[config.mk]
export PLATFORM = ihp-sg13g2
export DESIGN_NAME = id_ex_stage
export DESIGN_NICKNAME = d
export VERILOG_FILES = /design/src/rtl/id_ex_stage.sv
export SDC_FILE = /design/constraint.sdc
export NUM_CORES = 1
export LEC_CHECK = 0
export BUFFER_PORTS_ARGS = -buffer_cell sg13g2_buf_4
export CAP_MARGIN = 20
export CORE_MARGIN = 20
export CORE_UTILIZATION = 35
export DETAILED_ROUTE_END_ITERATION = 16
export SYNTH_ARGS = -nofsm -noshare
export SYNTH_HDL_FRONTEND = slang
export SYNTH_SLANG_ARGS = --single-unit
[constraint.sdc]
create_clock -name clk -period 5.88 [get_ports clk]
set_clock_uncertainty 0.2 [all_clocks]
set_input_delay 1.176 -clock clk [delete_from_list [all_inputs] [get_ports clk]]
set_output_delay 1.176 -clock clk [all_outputs]
set_load 0.005 [all_outputs]
[src/rtl/id_ex_stage.sv]
// id_ex_stage: decode->execute pipeline register feeding the ALU.
// Holds one decoded instruction and selects each operand source (regfile, PC or immediate).
// Results from the MEM and WB producers are forwarded, with MEM taking priority.
// A load-use hazard against the MEM producer stalls the stage.
// The held regfile data is refreshed from WB while the instruction waits.
//
// Ports:
//   clk, rstn                  clock, asynchronous active-low reset
//   in_valid / in_ready        decode-side handshake
//   in_rs1, in_rs2             source register addresses
//   in_rs1_data, in_rs2_data   regfile read data
//   in_pc, in_imm              instruction PC and sign-extended immediate
//   in_a_pc, in_b_imm          operand select (a = PC, b = imm)
//   in_alu_mode                ALU opcode
//   in_rd, in_rd_we            destination register and its write enable
//   in_is_load, in_is_store    memory operation class
//   flush                      kills both the held and the incoming instruction
//   mem_rd/mem_we/mem_data     MEM-stage producer; mem_is_load means its data is not ready yet
//   wb_rd/wb_we/wb_data        WB-stage producer
//   ex_ready / ex_valid        EX-side handshake
//   alu_a, alu_b, alu_mode     ALU operands and opcode
//   ex_store_data              forwarded rs2, used by stores
//   ex_rd, ex_rd_we            held destination fields
//   ex_is_load, ex_is_store    held memory-class fields
//   hazard                     load-use stall is active
module id_ex_stage #(
  parameter int WordSize = 32,
  parameter int RegBits  = 5
) (
  input  logic                clk,
  input  logic                rstn,
  input  logic                in_valid,
  output logic                in_ready,
  input  logic [RegBits-1:0]  in_rs1,
  input  logic [RegBits-1:0]  in_rs2,
  input  logic [WordSize-1:0] in_rs1_data,
  input  logic [WordSize-1:0] in_rs2_data,
  input  logic [WordSize-1:0] in_pc,
  input  logic [WordSize-1:0] in_imm,
  input  logic                in_a_pc,
  input  logic                in_b_imm,
  input  logic [4:0]          in_alu_mode,
  input  logic [RegBits-1:0]  in_rd,
  input  logic                in_rd_we,
  input  logic                in_is_load,
  input  logic                in_is_store,
  input  logic                flush,
  input  logic [RegBits-1:0]  mem_rd,
  input  logic                mem_we,
  input  logic [WordSize-1:0] mem_data,
  input  logic                mem_is_load,
  input  logic [RegBits-1:0]  wb_rd,
  input  logic                wb_we,
  input  logic [WordSize-1:0] wb_data,
  input  logic                ex_ready,
  output logic                ex_valid,
  output logic [WordSize-1:0] alu_a,
  output logic [WordSize-1:0] alu_b,
  output logic [4:0]          alu_mode,
  output logic [WordSize-1:0] ex_store_data,
  output logic [RegBits-1:0]  ex_rd,
  output logic                ex_rd_we,
  output logic                ex_is_load,
  output logic                ex_is_store,
  output logic                hazard
);

  typedef enum logic [1:0] {EMPTY, HELD, STALL} state_t;

  // Only EMPTY/HELD are stored; STALL is HELD qualified by the live hazard,
  // because the hazard depends on what the MEM stage presents this cycle.
  state_t state_q;
  state_t state;

  logic [RegBits-1:0]  rs1_q, rs2_q, rd_q;
  logic [WordSize-1:0] rs1_data_q, rs2_data_q, pc_q, imm_q;
  logic [4:0]          mode_q;
  logic                a_pc_q, b_imm_q, rd_we_q, is_load_q, is_store_q;

  logic [WordSize-1:0] fwd1, fwd2;
  logic                valid, hazard_c, advance, capture;

  always_comb begin
    fwd1 = rs1_data_q;
    if (rs1_q == '0)                         fwd1 = '0;
    else if (mem_we && (mem_rd == rs1_q))    fwd1 = mem_data;
    else if (wb_we && (wb_rd == rs1_q))      fwd1 = wb_data;

    fwd2 = rs2_data_q;
    if (rs2_q == '0)                         fwd2 = '0;
    else if (mem_we && (mem_rd == rs2_q))    fwd2 = mem_data;
    else if (wb_we && (wb_rd == rs2_q))      fwd2 = wb_data;
  end

  always_comb begin
    valid    = (state_q != EMPTY);
    // rs2 counts as a used source for stores even when b takes the immediate.
    hazard_c = valid && mem_is_load && mem_we && (mem_rd != '0) &&
               ((!a_pc_q && (mem_rd == rs1_q)) ||
                ((!b_imm_q || is_store_q) && (mem_rd == rs2_q)));
    state    = !valid ? EMPTY : (hazard_c ? STALL : HELD);
    ex_valid = (state == HELD) && !flush;
    advance  = ex_valid && ex_ready;
    in_ready = !valid || advance;
    capture  = in_valid && in_ready && !flush;
  end

  always_comb begin
    hazard        = hazard_c;
    alu_a         = a_pc_q ? pc_q : fwd1;
    alu_b         = b_imm_q ? imm_q : fwd2;
    alu_mode      = mode_q;
    ex_store_data = fwd2;
    ex_rd         = rd_q;
    ex_rd_we      = rd_we_q;
    ex_is_load    = is_load_q;
    ex_is_store   = is_store_q;
  end

  always_ff @(posedge clk or negedge rstn) begin
    if (!rstn) begin
      state_q    <= EMPTY;
      rs1_q      <= '0;
      rs2_q      <= '0;
      rd_q       <= '0;
      rs1_data_q <= '0;
      rs2_data_q <= '0;
      pc_q       <= '0;
      imm_q      <= '0;
      mode_q     <= '0;
      a_pc_q     <= 1'b0;
      b_imm_q    <= 1'b0;
      rd_we_q    <= 1'b0;
      is_load_q  <= 1'b0;
      is_store_q <= 1'b0;
    end else if (flush) begin
      state_q <= EMPTY;
    end else if (capture) begin
      state_q    <= HELD;
      rs1_q      <= in_rs1;
      rs2_q      <= in_rs2;
      rd_q       <= in_rd;
      rs1_data_q <= in_rs1_data;
      rs2_data_q <= in_rs2_data;
      pc_q       <= in_pc;
      imm_q      <= in_imm;
      mode_q     <= in_alu_mode;
      a_pc_q     <= in_a_pc;
      b_imm_q    <= in_b_imm;
      rd_we_q    <= in_rd_we;
      is_load_q  <= in_is_load;
      is_store_q <= in_is_store;
    end else if (advance) begin
      state_q <= EMPTY;
    end else if (valid) begin
      // A WB producer retiring while we wait must not be lost once it leaves WB.
      if (wb_we && (wb_rd == rs1_q) && (rs1_q != '0)) rs1_data_q <= wb_data;
      if (wb_we && (wb_rd == rs2_q) && (rs2_q != '0)) rs2_data_q <= wb_data;
    end
  end

endmodule

Word level (Yosys, flattened, before mapping) --
Cells that the tools add are included.
Cells by class: eq/ne operators 6, mux-type cells 21, bitwise gates (word level) 1, reductions and logical operators 36
Operator list (number):
- $mux 32 | 16
- $eq 5x5->1 | 4
- $logic_and 1x1->1 | 16
- $reduce_bool 5->1 | 3
- $logic_not 5->1 | 2
- $mux 2 | 5
- $reduce_and 4->1 | 2
- $reduce_bool 2->1 | 4
- $logic_not 1->1 | 4
- $logic_or 1x1->1 | 3
- $reduce_bool 3->1 | 1
- $eq 2x1->1 const B | 1
- $ne 2x1->1 const B | 1
- $reduce_and 2->1 | 1
- $not 1->1 | 1
Storage, ports and cells: flip-flop bits (word level) 155, logic and storage cells 78

Depth between registers and ports, before layout --
Gate-level depths: netlist (run 1).
depth after elaboration 15, depth in mapped cells 11, mapped depth without buffers 6

Least setup slack after synthesis (run 1) --
Ideal clock, no wire load.
path kind input-to-output, start point in wb_rd[0], end point out alu_a[10], data arrival time 2260 ps, data required time 4504 ps, path slack 2244 ps, cell stages on the path 7, cell sequence xor2_1 -> or4_1 -> nor3_2 -> buf_8 -> mux2_1 -> mux2_1 -> a21o_1
On the way: word-level cells in the longest chain between the ends 6
Ends and longest elaborated chain:
- start, declared | RTL line 52 | input logic [RegBits-1:0] wb_rd,
- $eq 5x5->1 | RTL line 87 | else if (wb_we && (wb_rd == rs1_q)) fwd1 = wb_data;
- $logic_and 1x1->1 | RTL line 87
- $mux 32 | RTL line 87
- $mux 32 | RTL line 86 | else if (mem_we && (mem_rd == rs1_q)) fwd1 = mem_data;
- $mux 32 | RTL line 85 | if (rs1_q == '0) fwd1 = '0;
- $mux 32 | RTL line 110 | alu_a = a_pc_q ? pc_q : fwd1;
- end, declared | RTL line 57 | output logic [WordSize-1:0] alu_a,
No other way between the ends.

Worst setup path after layout (run 1) --
Same ends and word-level chain as after synthesis.

==> reports/results.tsv, run 1 <==
stage	metric	value	unit
clock_network	CTS Root Cell	buf_8	
power	Total Power	3.724	mW
worst_setup_path	top cell family by delay on the critical path	buffers and inverters	
detailed_routing	Vias	9459	
die	Die W	267.0	µm
sta	total negative slack	0	ns
clock_network	CTS buffer count	49	
final_layout	share of cells above drive strength 1	0.2707	
final_layout	fin nets	1705	
worst_setup_path	CP Launch Type	input port	
detailed_routing	Vias/cell	6.417	
detailed_routing	antenna viol nets, final	0	
min_path	min-delay worst type	reg2reg	
detailed_routing	DRC Markers	0	
final_layout	fill cell count	2913	
sta	Worst-Margin Slew	0.5795	ns
final_layout	final instance area	24640	µm²
synth	share of the synthesized area in the top cell type	0.4183	
sta	final setup margin	1.408	ns
die	total die area	71310	µm²
grt	Overflow after GRT	0	
synth	Post-Syn Instances	1023	
clock_network	H-tree Lvls	5	
clock_network	Worst-Skew Late Latency	0.37	ns
final_layout	synth-to-layout area growth	36.58	%
sta	Tcrit/Tclk final	0.7606	
die	chip height	267.0	µm
worst_setup_path	R2R depth	12	
clock_network	TritonCTS clock tree	built	
detailed_routing	DRT iter0 DRCs	476	
worst_setup_path	crit end category	output pin	
detailed_routing	Routed WL	55520	µm
clock_network	setup bufs post-CTS	0	
clock_network	Hold Buf Count CTS	0	
run_status	failing checks	fanout limit	
sta	Finish-stage setup viols	0	
detailed_routing	Metal4 WL post-DR	1071	µm
synth	syn nets	1258	
sta	FMAX	223.6	MHz
sta	max-fanout violation count	1	
synth	synthesized area per cell	17.63	µm²
final_layout	Finished Core Util	0.4876	
die	FP Rows	59	
sta	RSZ-0062 raised after global routing	false	
placement	Placed Area	23100	µm²
placement	GP Congestion	0.6066	
worst_setup_path	critical path depth in cells	10	
die	Tapcells	0	
worst_setup_path	worst path cell trace	buf_4, xor2_1, or4_1, nor3_2, buf_1, buf_1, mux2_1, mux2_1, a21o_1, buf_4	
run_status	outcome	finished, violations left	
synth	Yosys reg bits	154	
grt	first-pass GRT wire length	81770	µm
grt	initial antenna violation count	0	
worst_setup_path	Crit path required time	4.50	ns
grt	largest net degree at the start of global routing	17	
power	Lkg Pwr	1818	nW
die	Core Footprint	50530	µm²
detailed_routing	Metal3 wire length	27090	µm
run	total of max-cap violations	0	
synth	synth top area cells	dfrbpq_1 42%, mux2_1 22%, a22oi_1 7.8%	
clock_network	post-cts repair resize count	0	
sta	Slew headroom	0.7689	
worst_setup_path	Crit path buffers/inverters	4	
synth	Distinct cells, synth	31	
worst_setup_path	Worst path max stage delay	0.34	ns
sta	Fin Hold WS	0.1150	ns
clock_network	clock tree buffer depth	3	
detailed_routing	WL per Instance	37.67	µm
sta	Hold Vio Cnt, Final	0	
worst_setup_path	Critical Path Fanout Max	8	
placement	Setup WS pre-CTS	1.447	ns
sta	Final min period	4.472	ns
worst_setup_path	WP data arrival	3.10	ns
detailed_routing	Metal2 wire length	27340	µm
clock_network	Reg clk slew, reported paths	0.03	ns
power	peak supply drop	3166	µV
worst_setup_path	CP Class	in2out	
synth	Syn Std Cell Area	18040	µm²
synth	Synthesis Warnings	1	
sta	Slew Viols, Final	0	
detailed_routing	drt pass-1 iters	5	
clock_network	clock net sink count	154	
detailed_routing	DR top layer	Metal5	
placement	hpwl dp	45780	µm
synth	most instantiated cells after synthesis	217 x mux2_1, 154 x dfrbpq_1, 130 x and2_1, 129 x a22oi_1, 68 x inv_1	
min_path	Min-Delay Path Depth	1	
worst_setup_path	Critical Path Slowest Stage Cell	nor3_2	
final_layout	antenna cells	0	
placement	placed insts	1419	
synth	leading cell type by number of instances after synthesis	mux2_1	
placement	input/output buffers	346	
grt	vias in the first global route	10310	
die	Initial Util	0.3570	
final_layout	post-route insts no fill	1474	
synth	cell taking the most area after synthesis	dfrbpq_1	
synth	Seq/Total Area, Yosys	0.4183	
die	Boundary Pins	347	
synth	ys flop type	dfrbpq_1	
grt	Total GRT Usage	0.1011	
power	PwrDens	151.1	nW/µm²
-- sequential cells by signal (all words and copies together) (netlist names), 5 cells and up --
signal,flops
rs1_data_q,32
rs2_q,5
rs2_data_q,32
rs1_q,5
pc_q,32
imm_q,32
alu_mode,5
ex_rd,5
-- per-layer routing --
metal | vias to the layer above | global-route usage
Metal5 | - | 0
Metal4 | 5 | 0.0007811
Metal3 | 212 | 0.1760
Metal2 | 4558 | 0.2328
Metal1 | 4684 | -
-- cell type report --
| cell class | count | area (µm²) | share of cell area |
|---|---|---|---|
| multi-input combinational | 697 | 9048 | 0.3672 |
| sequential | 154 | 7544 | 0.3062 |
| timing repair buffer | 500 | 6140 | 0.2492 |
| clock buffer | 49 | 1504 | 0.06105 |
| inverter | 68 | 370.1 | 0.01502 |
| clock inverter | 6 | 32.66 | 0.001325 |
-- cells in the final DEF (no fill, tap or decap), types with 7 or more instances in the layout --
master,instances
buf_4,346
mux2_1,217
dfrbpq_1,154
buf_1,154
and2_1,130
a22oi_1,129
inv_1,74
nand4_1,66
a21o_1,64
nor2b_1,35
buf_8,33
buf_16,16
xor2_1,13
xnor2_1,7
-- power breakdown --
| group | switching, mW | internal, mW |
|---|---|---|
| logic | 0.334 | 0.527 |
| registers | 0.0664 | 1.60 |
| clock network | 0.385 | 0.810 |
| total | 0.786 | 2.94 |
-- worst paths after layout --
path	start	slack (ns)	to
max	wb_rd[0]	1.41	alu_a[10]
max reg2reg	rs1_q[2]	3.27	rs2_data_q[12]
min reg2reg	pc_q[30]	0.11	pc_q[30]
min in group asynchronous	rstn	0.83	pc_q[28]
min	pc_q[30]	0.11	pc_q[30]
max in group asynchronous	rstn	3.56	imm_q[7]
-- cell families (layout without fill, tap and decap cells) --
logic type | Yosys count | count (layout) | synth area share
flip-flops | 154 | 154 | 0.4183
multiplexers | 217 | 217 | 0.2183
XOR/XNOR | 20 | 20 | 0.01610
AO/OA/AOI/OAI | 201 | 201 | 0.1273
buffers and inverters | 172 | 623 | 0.08028
AND/OR/NAND/NOR | 259 | 259 | 0.1397
Note: power is estimated with default switching activity, not from simulation.
==> run 2, diff against run 1 <==
==> constraint.sdc (replaced) <==
create_clock -name clk -period 4.53 [get_ports clk]
set_clock_uncertainty 0.2 [all_clocks]
set_input_delay 0.906 -clock clk [delete_from_list [all_inputs] [get_ports clk]]
set_output_delay 0.906 -clock clk [all_outputs]
set_load 0.005 [all_outputs]
==> reports/results.tsv, run 2 (synthesized netlist as in run 1, its figures left out) <==
stage	metric	value	unit	change
detailed_routing	DRC Markers	0		unchanged
die	total die area	71310	µm²	unchanged
power	Reg power frac	0.447		about the same
die	Initial Util	0.3570		unchanged
min_path	Hold Path End	imm_q[26]		
worst_setup_path	CP Class	in2out		
grt	vias in the first global route	10070		-2.3%
clock_network	CTS Root Cell	buf_8		
sta	max-fanout violation count	1		unchanged
final_layout	share of cells above drive strength 1	0.2718		+0.001113
worst_setup_path	Crit path buffers/inverters	4		unchanged
detailed_routing	Routed WL	56310	µm	+1.4%
detailed_routing	Metal3 wire length	26750	µm	-1.2%
clock_network	H-tree Lvls	5		unchanged
die	Tapcells	0		unchanged
power	PwrDens	195.7	nW/µm²	+30%
run_status	outcome	finished, violations left		
clock_network	post-cts repair resize count	0		unchanged
worst_setup_path	WP data arrival	2.68	ns	-0.42 ns
die	Die W	267.0	µm	unchanged
detailed_routing	antenna viol nets, final	0		unchanged
grt	first-pass GRT wire length	81710	µm	about the same
clock_network	Reg clk slew, reported paths	0.03	ns	about the same
worst_setup_path	Crit path required time	3.42	ns	-1.08 ns
clock_network	clock tree buffer depth	3		unchanged
worst_setup_path	crit end category	output pin		
min_path	Min-Delay Path Depth	1		unchanged
worst_setup_path	Worst path max stage delay	0.31	ns	-0.03 ns
power	logic gate share of total power	0.232		about the same
run	total of max-cap violations	0		unchanged
worst_setup_path	FF-to-FF End	rs2_data_q[16]		
power	Lkg Pwr	1812	nW	-0.30%
worst_setup_path	reg2reg start	rs2_q[3]		
clock_network	clock net sink count	154		unchanged
worst_setup_path	top cell family by delay on the critical path	buffers and inverters		
final_layout	commonest non-fill, non-tap cell in the layout	buf_4		
detailed_routing	Vias	9425		-0.36%
sta	total negative slack	0	ns	unchanged
clock_network	CTS buffer count	49		unchanged
worst_setup_path	Critical Path Slowest Stage Cell	buf_1		
final_layout	synth-to-layout area growth	36.81	%	
sta	RSZ-0062 raised after global routing	false		
sta	FMAX	264.1	MHz	
min_path	Hold Startpoint	imm_q[26]		
die	chip height	267.0	µm	unchanged
clock_network	TritonCTS clock tree	built		
power	P_sw	1.018	mW	+30%
sta	Hold Vio Cnt, Final	0		unchanged
grt	Overflow after GRT	0		unchanged
grt	largest net degree at the start of global routing	17		unchanged
clock_network	Hold Buf Count CTS	0		unchanged
run_status	failing checks	fanout limit		
final_layout	fin nets	1710		+0.29%
sta	Final min period	3.786	ns	
power	Clock Power Share	0.321		about the same
sta	Worst-Margin Slew	0.6779	ns	+0.09839 ns
final_layout	final instance area	24680	µm²	+0.17%
die	Boundary Pins	347		unchanged
sta	Tcrit/Tclk final	0.8357		
worst_setup_path	R2R depth	8		-4
grt	initial antenna violation count	0		unchanged
sta	Slew Viols, Final	0		unchanged
detailed_routing	drt pass-1 iters	4		-1
detailed_routing	WL per Instance	38.07	µm	+1.1%
final_layout	antenna cells	0		unchanged
detailed_routing	DRT iter0 DRCs	586		+23%
clock_network	Worst-Skew Late Latency	0.37	ns	about the same
placement	Placed Area	23140	µm²	+0.18%
worst_setup_path	Critical Path Fanout Max	8		unchanged
placement	GP Congestion	0.6043		-0.38%
detailed_routing	Metal4 WL post-DR	1515	µm	+41%
detailed_routing	Vias/cell	6.373		-0.70%
worst_setup_path	worst path cell trace	buf_4, xnor2_1, nand4_1, nor2_2, buf_1, buf_2, mux2_1, mux2_1, a21o_1, buf_4		
die	FP Rows	59		unchanged
worst_setup_path	CP Launch Type	input port		
min_path	min-delay worst type	reg2reg		
sta	Finish-stage setup viols	0		unchanged
sta	Slew headroom	0.7297		-0.03924
placement	input/output buffers	346		unchanged
power	peak supply drop	4289	µV	+35%
power	Internal Power	3.811	mW	+30%
detailed_routing	Metal2 wire length	27900	µm	+2.1%
placement	hpwl dp	46650	µm	+1.9%
final_layout	most frequent cells in the layout	346 x buf_4, 217 x mux2_1, 156 x buf_1		
grt	Total GRT Usage	0.1020		+0.0008883
worst_setup_path	Worst R2R Setup Slack	2.02	ns	-1.25 ns
power	Sw Share	0.2108		-0.0003261
clock_network	setup bufs post-CTS	0		unchanged
die	Core Footprint	50530	µm²	unchanged
## run 2: cell types whose count changed in the layout (fill, tap and decap cells not counted), sizes merged
cell  previous run  this run
buf            549       554
## run 2: through the flow
| step | setup slack, ns | utilization | hold slack [ns] | instances | power (mW) |
|---|---|---|---|---|---|
| 6_report | 0.7442 | 0.4885 | 0.1135 | 1479 | 4.831 |
| 3_5_place_dp | 0.7714 | 0.4581 | 0.1085 | 1424 | 3.297 |
| 4_1_cts | 0.7738 | 0.4885 | 0.1152 | 1479 | 4.858 |
| 5_1_grt | 0.6671 | 0.4885 | 0.1218 | 1479 | 5.015 |
| 2_1_floorplan | 1.434 | - | 0.09763 | 1023 | 2.701 |
| 3_3_place_gp | 0.8009 | 0.4581 | 0.1076 | 1424 | 3.287 |
## run 2: power by group through the flow
stage | Clock [mW] | Combinational, mW | Sequential [mW]
CTS | 1.57 | 1.13 | 2.16
global placement | 0 | 1.12 | 2.17
floorplan | 0 | 0.561 | 2.14
finish | 1.55 | 1.12 | 2.16
global route | 1.63 | 1.21 | 2.18
detailed placement | 0 | 1.12 | 2.17
## run 2: area by class of cell
cell class	instances	area, µm²
fill	2929	25850
multi-input combinational	697	9048
sequential	154	7544
timing repair buffer	505	6182
clock buffer	49	1504
inverter	68	370.1
clock inverter	6	32.66
## run 2: how the worst max path moves through the flow
stage,from,endpoint,cells after the start
after floorplan,wb_rd[0],alu_a[10],7
after global placement,wb_rd[0],alu_a[21],9
after detailed placement,wb_rd[3],alu_b[14],10
after CTS,wb_rd[2],alu_b[14],10
after global routing,wb_rd[2],alu_a[21],9
final,wb_rd[2],alu_b[14],10
## run 2: layer usage
| metal | up-vias | global-route usage | share of wire |
|---|---|---|---|
| Metal1 | 4709 | - | - |
| Metal5 | - | 0.0005737 | 0.0026 |
| Metal2 | 4439 | 0.2399 | 0.50 |
| Metal4 | 11 | 0.0006008 | 0.027 |
| Metal3 | 266 | 0.1732 | 0.48 |
==> run 3, diff against run 2 <==
--- a/config.mk
+++ b/config.mk
@@ -5,6 +5,7 @@
 export SDC_FILE = /design/constraint.sdc
 export NUM_CORES = 1
 export LEC_CHECK = 0
+export ABC_AREA = 1
 export BUFFER_PORTS_ARGS = -buffer_cell sg13g2_buf_4
 export CAP_MARGIN = 20
 export CORE_MARGIN = 20
==> constraint.sdc (replaced) <==
create_clock -name clk -period 3.87 [get_ports clk]
set_clock_uncertainty 0.2 [all_clocks]
set_input_delay 0.774 -clock clk [delete_from_list [all_inputs] [get_ports clk]]
set_output_delay 0.774 -clock clk [all_outputs]
set_load 0.005 [all_outputs]
==> reports/results.tsv, run 3 <==
stage	metric	value	unit	change
run_status	outcome	finished, violations left		
run_status	failing checks	fanout limit		
synth	Post-Syn Instances	1158		+13%
final_layout	antenna cells	0		unchanged
final_layout	share of cells above drive strength 1	0.2508		-0.02103
placement	placed insts	1564		+9.8%
detailed_routing	Routed WL	52220	µm	-7.3%
power	Reg power frac	0.457		+0.010
grt	Overflow after GRT	0		unchanged
worst_setup_path	CP Launch Type	input port		
detailed_routing	antenna viol nets, final	0		unchanged
sta	Final min period	3.322	ns	
synth	most instantiated cells after synthesis	364 x nand2_1, 154 x dfrbpq_1, 135 x a21oi_1, 114 x mux2_1, 106 x nand3_1		
detailed_routing	WL per Instance	32.25	µm	-15%
worst_setup_path	WP data arrival	2.35	ns	-0.33 ns
die	Initial Util	0.3588		+0.001782
placement	hpwl dp	43570	µm	-6.6%
synth	Seq/Total Area, Yosys	0.4429		+0.02461
power	Clock Power Share	0.299		-0.022
synth	Yosys reg bits	154		unchanged
worst_setup_path	Crit path required time	2.90	ns	-0.52 ns
die	Boundary Pins	347		unchanged
worst_setup_path	crit end category	output pin		
power	Internal Power	4.709	mW	+24%
grt	first-pass GRT wire length	76730	µm	-6.1%
synth	leading cell type by number of instances after synthesis	nand2_1		
synth	Syn Std Cell Area	17030	µm²	-5.6%
synth	cell taking the most area after synthesis	dfrbpq_1		
final_layout	synth-to-layout area growth	39.26	%	
clock_network	setup bufs post-CTS	0		unchanged
grt	grt Metal3 use	0.1735		+0.0003356
die	Tapcells	0		unchanged
sta	Slew headroom	0.7885		+0.05882
grt	Metal2 Usage GRT	0.2304		-0.009531
sta	Hold Vio Cnt, Final	0		unchanged
worst_setup_path	R2R depth	14		+6
sta	Slew Viols, Final	0		unchanged
die	Die W	260.6	µm	-2.4%
worst_setup_path	reg2reg start	rs1_q[2]		
grt	Global Route Metal4 Usage	0.003862		+0.003261
sta	FMAX	301.0	MHz	
run	total of max-cap violations	0		unchanged
detailed_routing	DRT iter0 DRCs	446		-24%
die	Core Footprint	47470	µm²	-6.1%
sta	max-fanout violation count	1		unchanged
placement	input/output buffers	346		unchanged
final_layout	commonest non-fill, non-tap cell in the layout	nand2_1		
synth	synthesized area per cell	14.71	µm²	-17%
clock_network	clock net sink count	154		unchanged
sta	Worst-Margin Slew	0.5304	ns	-0.1475 ns
grt	largest net degree at the start of global routing	17		unchanged
sta	Tcrit/Tclk final	0.8584		
placement	GP Congestion	0.6094		+0.84%
worst_setup_path	Critical Path Fanout Max	8		unchanged
die	total die area	67920	µm²	-4.8%
clock_network	Worst-Skew Late Latency	0.37	ns	about the same
final_layout	post-route insts no fill	1619		+9.5%
synth	Distinct cells, synth	25		-19%
worst_setup_path	Worst R2R Setup Slack	1.43	ns	-0.59 ns
min_path	Hold Startpoint	rs2_data_q[12]		
final_layout	fin nets	1850		+8.2%
clock_network	H-tree Lvls	5		unchanged
detailed_routing	DRC Markers	0		unchanged
synth	synth top area cells	dfrbpq_1 44%, nand2_1 16%, mux2_1 12%		
grt	GRT Max-Usage Layer	Metal2		
synth	Synthesis Warnings	1		unchanged
clock_network	Reg clk slew, reported paths	0.03	ns	about the same
power	Lkg Pwr	1664	nW	-8.2%
final_layout	most frequent cells in the layout	364 x nand2_1, 347 x buf_4, 154 x dfrbpq_1		
min_path	min-delay worst type	reg2reg		
synth	ys flop type	dfrbpq_1		
worst_setup_path	FF-to-FF End	imm_q[5]		
sta	RSZ-0062 raised after global routing	false		
power	P_sw	1.376	mW	+35%
min_path	Hold Path End	rs2_data_q[12]		
clock_network	CTS Root Cell	buf_8		
final_layout	Finished Core Util	0.4997		+0.01124
die	FP Rows	57		-3.4%
die	chip height	260.6	µm	-2.4%
clock_network	Hold Buf Count CTS	0		unchanged
power	peak supply drop	8237	µV	+92%
sta	total negative slack	0	ns	unchanged
clock_network	post-cts repair resize count	0		unchanged
clock_network	clock tree buffer depth	3		unchanged
synth	share of the synthesized area in the top cell type	0.4429		+0.02461
synth	syn nets	1393		+11%
detailed_routing	Vias/cell	5.810		-8.8%
worst_setup_path	CP Class	in2out		
grt	Total GRT Usage	0.1005		-0.001483
grt	initial antenna violation count	0		unchanged
power	logic gate share of total power	0.244		+0.012
grt	vias in the first global route	9949		-1.2%
power	Sw Share	0.2261		+0.01530
detailed_routing	Vias	9406		-0.20%
power	PwrDens	256.6	nW/µm²	+31%
clock_network	TritonCTS clock tree	built		
detailed_routing	drt pass-1 iters	5		+1
sta	Finish-stage setup viols	0		unchanged
clock_network	CTS buffer count	49		unchanged
min_path	Min-Delay Path Depth	2		+1
[run 3: cell count changes after synthesis, moves of 24 or more]
cell	delta
a21o_1	-63
a21oi_1	+132
a22oi_1	-129
and2_1	-130
inv_1	-24
mux2_1	-103
nand2_1	+361
nand3_1	+106
nand4_1	-65
nor2_1	+44
nor2b_1	-32
o21ai_1	+64
[run 3: area by class of cell]
class | count | area, µm²
clock buffer | 49 | 1504
clock inverter | 6 | 32.66
fill | 2788 | 23750
inverter | 47 | 261.3
multi-input combinational | 869 | 8274
sequential | 154 | 7544
timing repair buffer | 494 | 6105
[run 3: per-stage QoR]
stage | total power [mW] | area, µm² | hold WS [ns] | setup WS, ns
finish | 6.087 | 23720 | 0.09183 | 0.5481
global route | 6.353 | 23720 | 0.1109 | 0.3987
CTS | 6.124 | 23720 | 0.09430 | 0.5397
detailed placement | 4.291 | 22180 | 0.08437 | 0.5485
global placement | 4.274 | 22180 | 0.08381 | 0.5863
floorplan | 3.439 | 17030 | 0.06889 | 1.211
[run 3: per-layer routing]
layer | vias to the layer above | routed length (µm)
Metal1 | 4883 | -
Metal2 | 4316 | 25620
Metal3 | 203 | 25120
Metal4 | 4 | 1477
Metal5 | - | 8
[run 3: worst max-delay path by stage]
stage	cells past startpoint	end	from	slack (ns)
floorplan	8	alu_b[31]	wb_rd[4]	1.21
global placement	11	alu_b[17]	wb_rd[0]	0.59
detailed placement	11	alu_b[17]	wb_rd[0]	0.55
CTS	11	alu_b[17]	wb_rd[0]	0.54
global route	12	alu_a[28]	wb_rd[2]	0.40
finish	11	alu_b[17]	wb_rd[0]	0.55
[run 3: power by group through the flow]
stage               Combinational [mW]  Sequential (mW)  Clock [mW]
floorplan                        0.694             2.74           0
global placement                  1.48             2.79           0
detailed placement                1.49             2.80           0
CTS                               1.50             2.78        1.84
global route                      1.63             2.81        1.91
finish                            1.49             2.78        1.82
[run 3: critical path, cell delays in order]
cell,delay [ns]
buf_4,0.07
nand2b_1,0.07
nand3_1,0.08
nor4_1,0.13
nand2_1,0.28
buf_1,0.26
buf_1,0.17
a21oi_1,0.11
a21oi_1,0.15
mux2_1,0.16
buf_4,0.08
[run 3: cell families after synthesis]
| family | count (synthesis) | synth area share |
|---|---|---|
| AOI/OAI and AO/OA | 205 | 0.1100 |
| xor gates and xnor gates | 13 | 0.01108 |
| buffers and inverters | 135 | 0.07137 |
| DFF | 154 | 0.4429 |
| muxes | 114 | 0.1214 |
| and+or+nand+nor | 537 | 0.2432 |
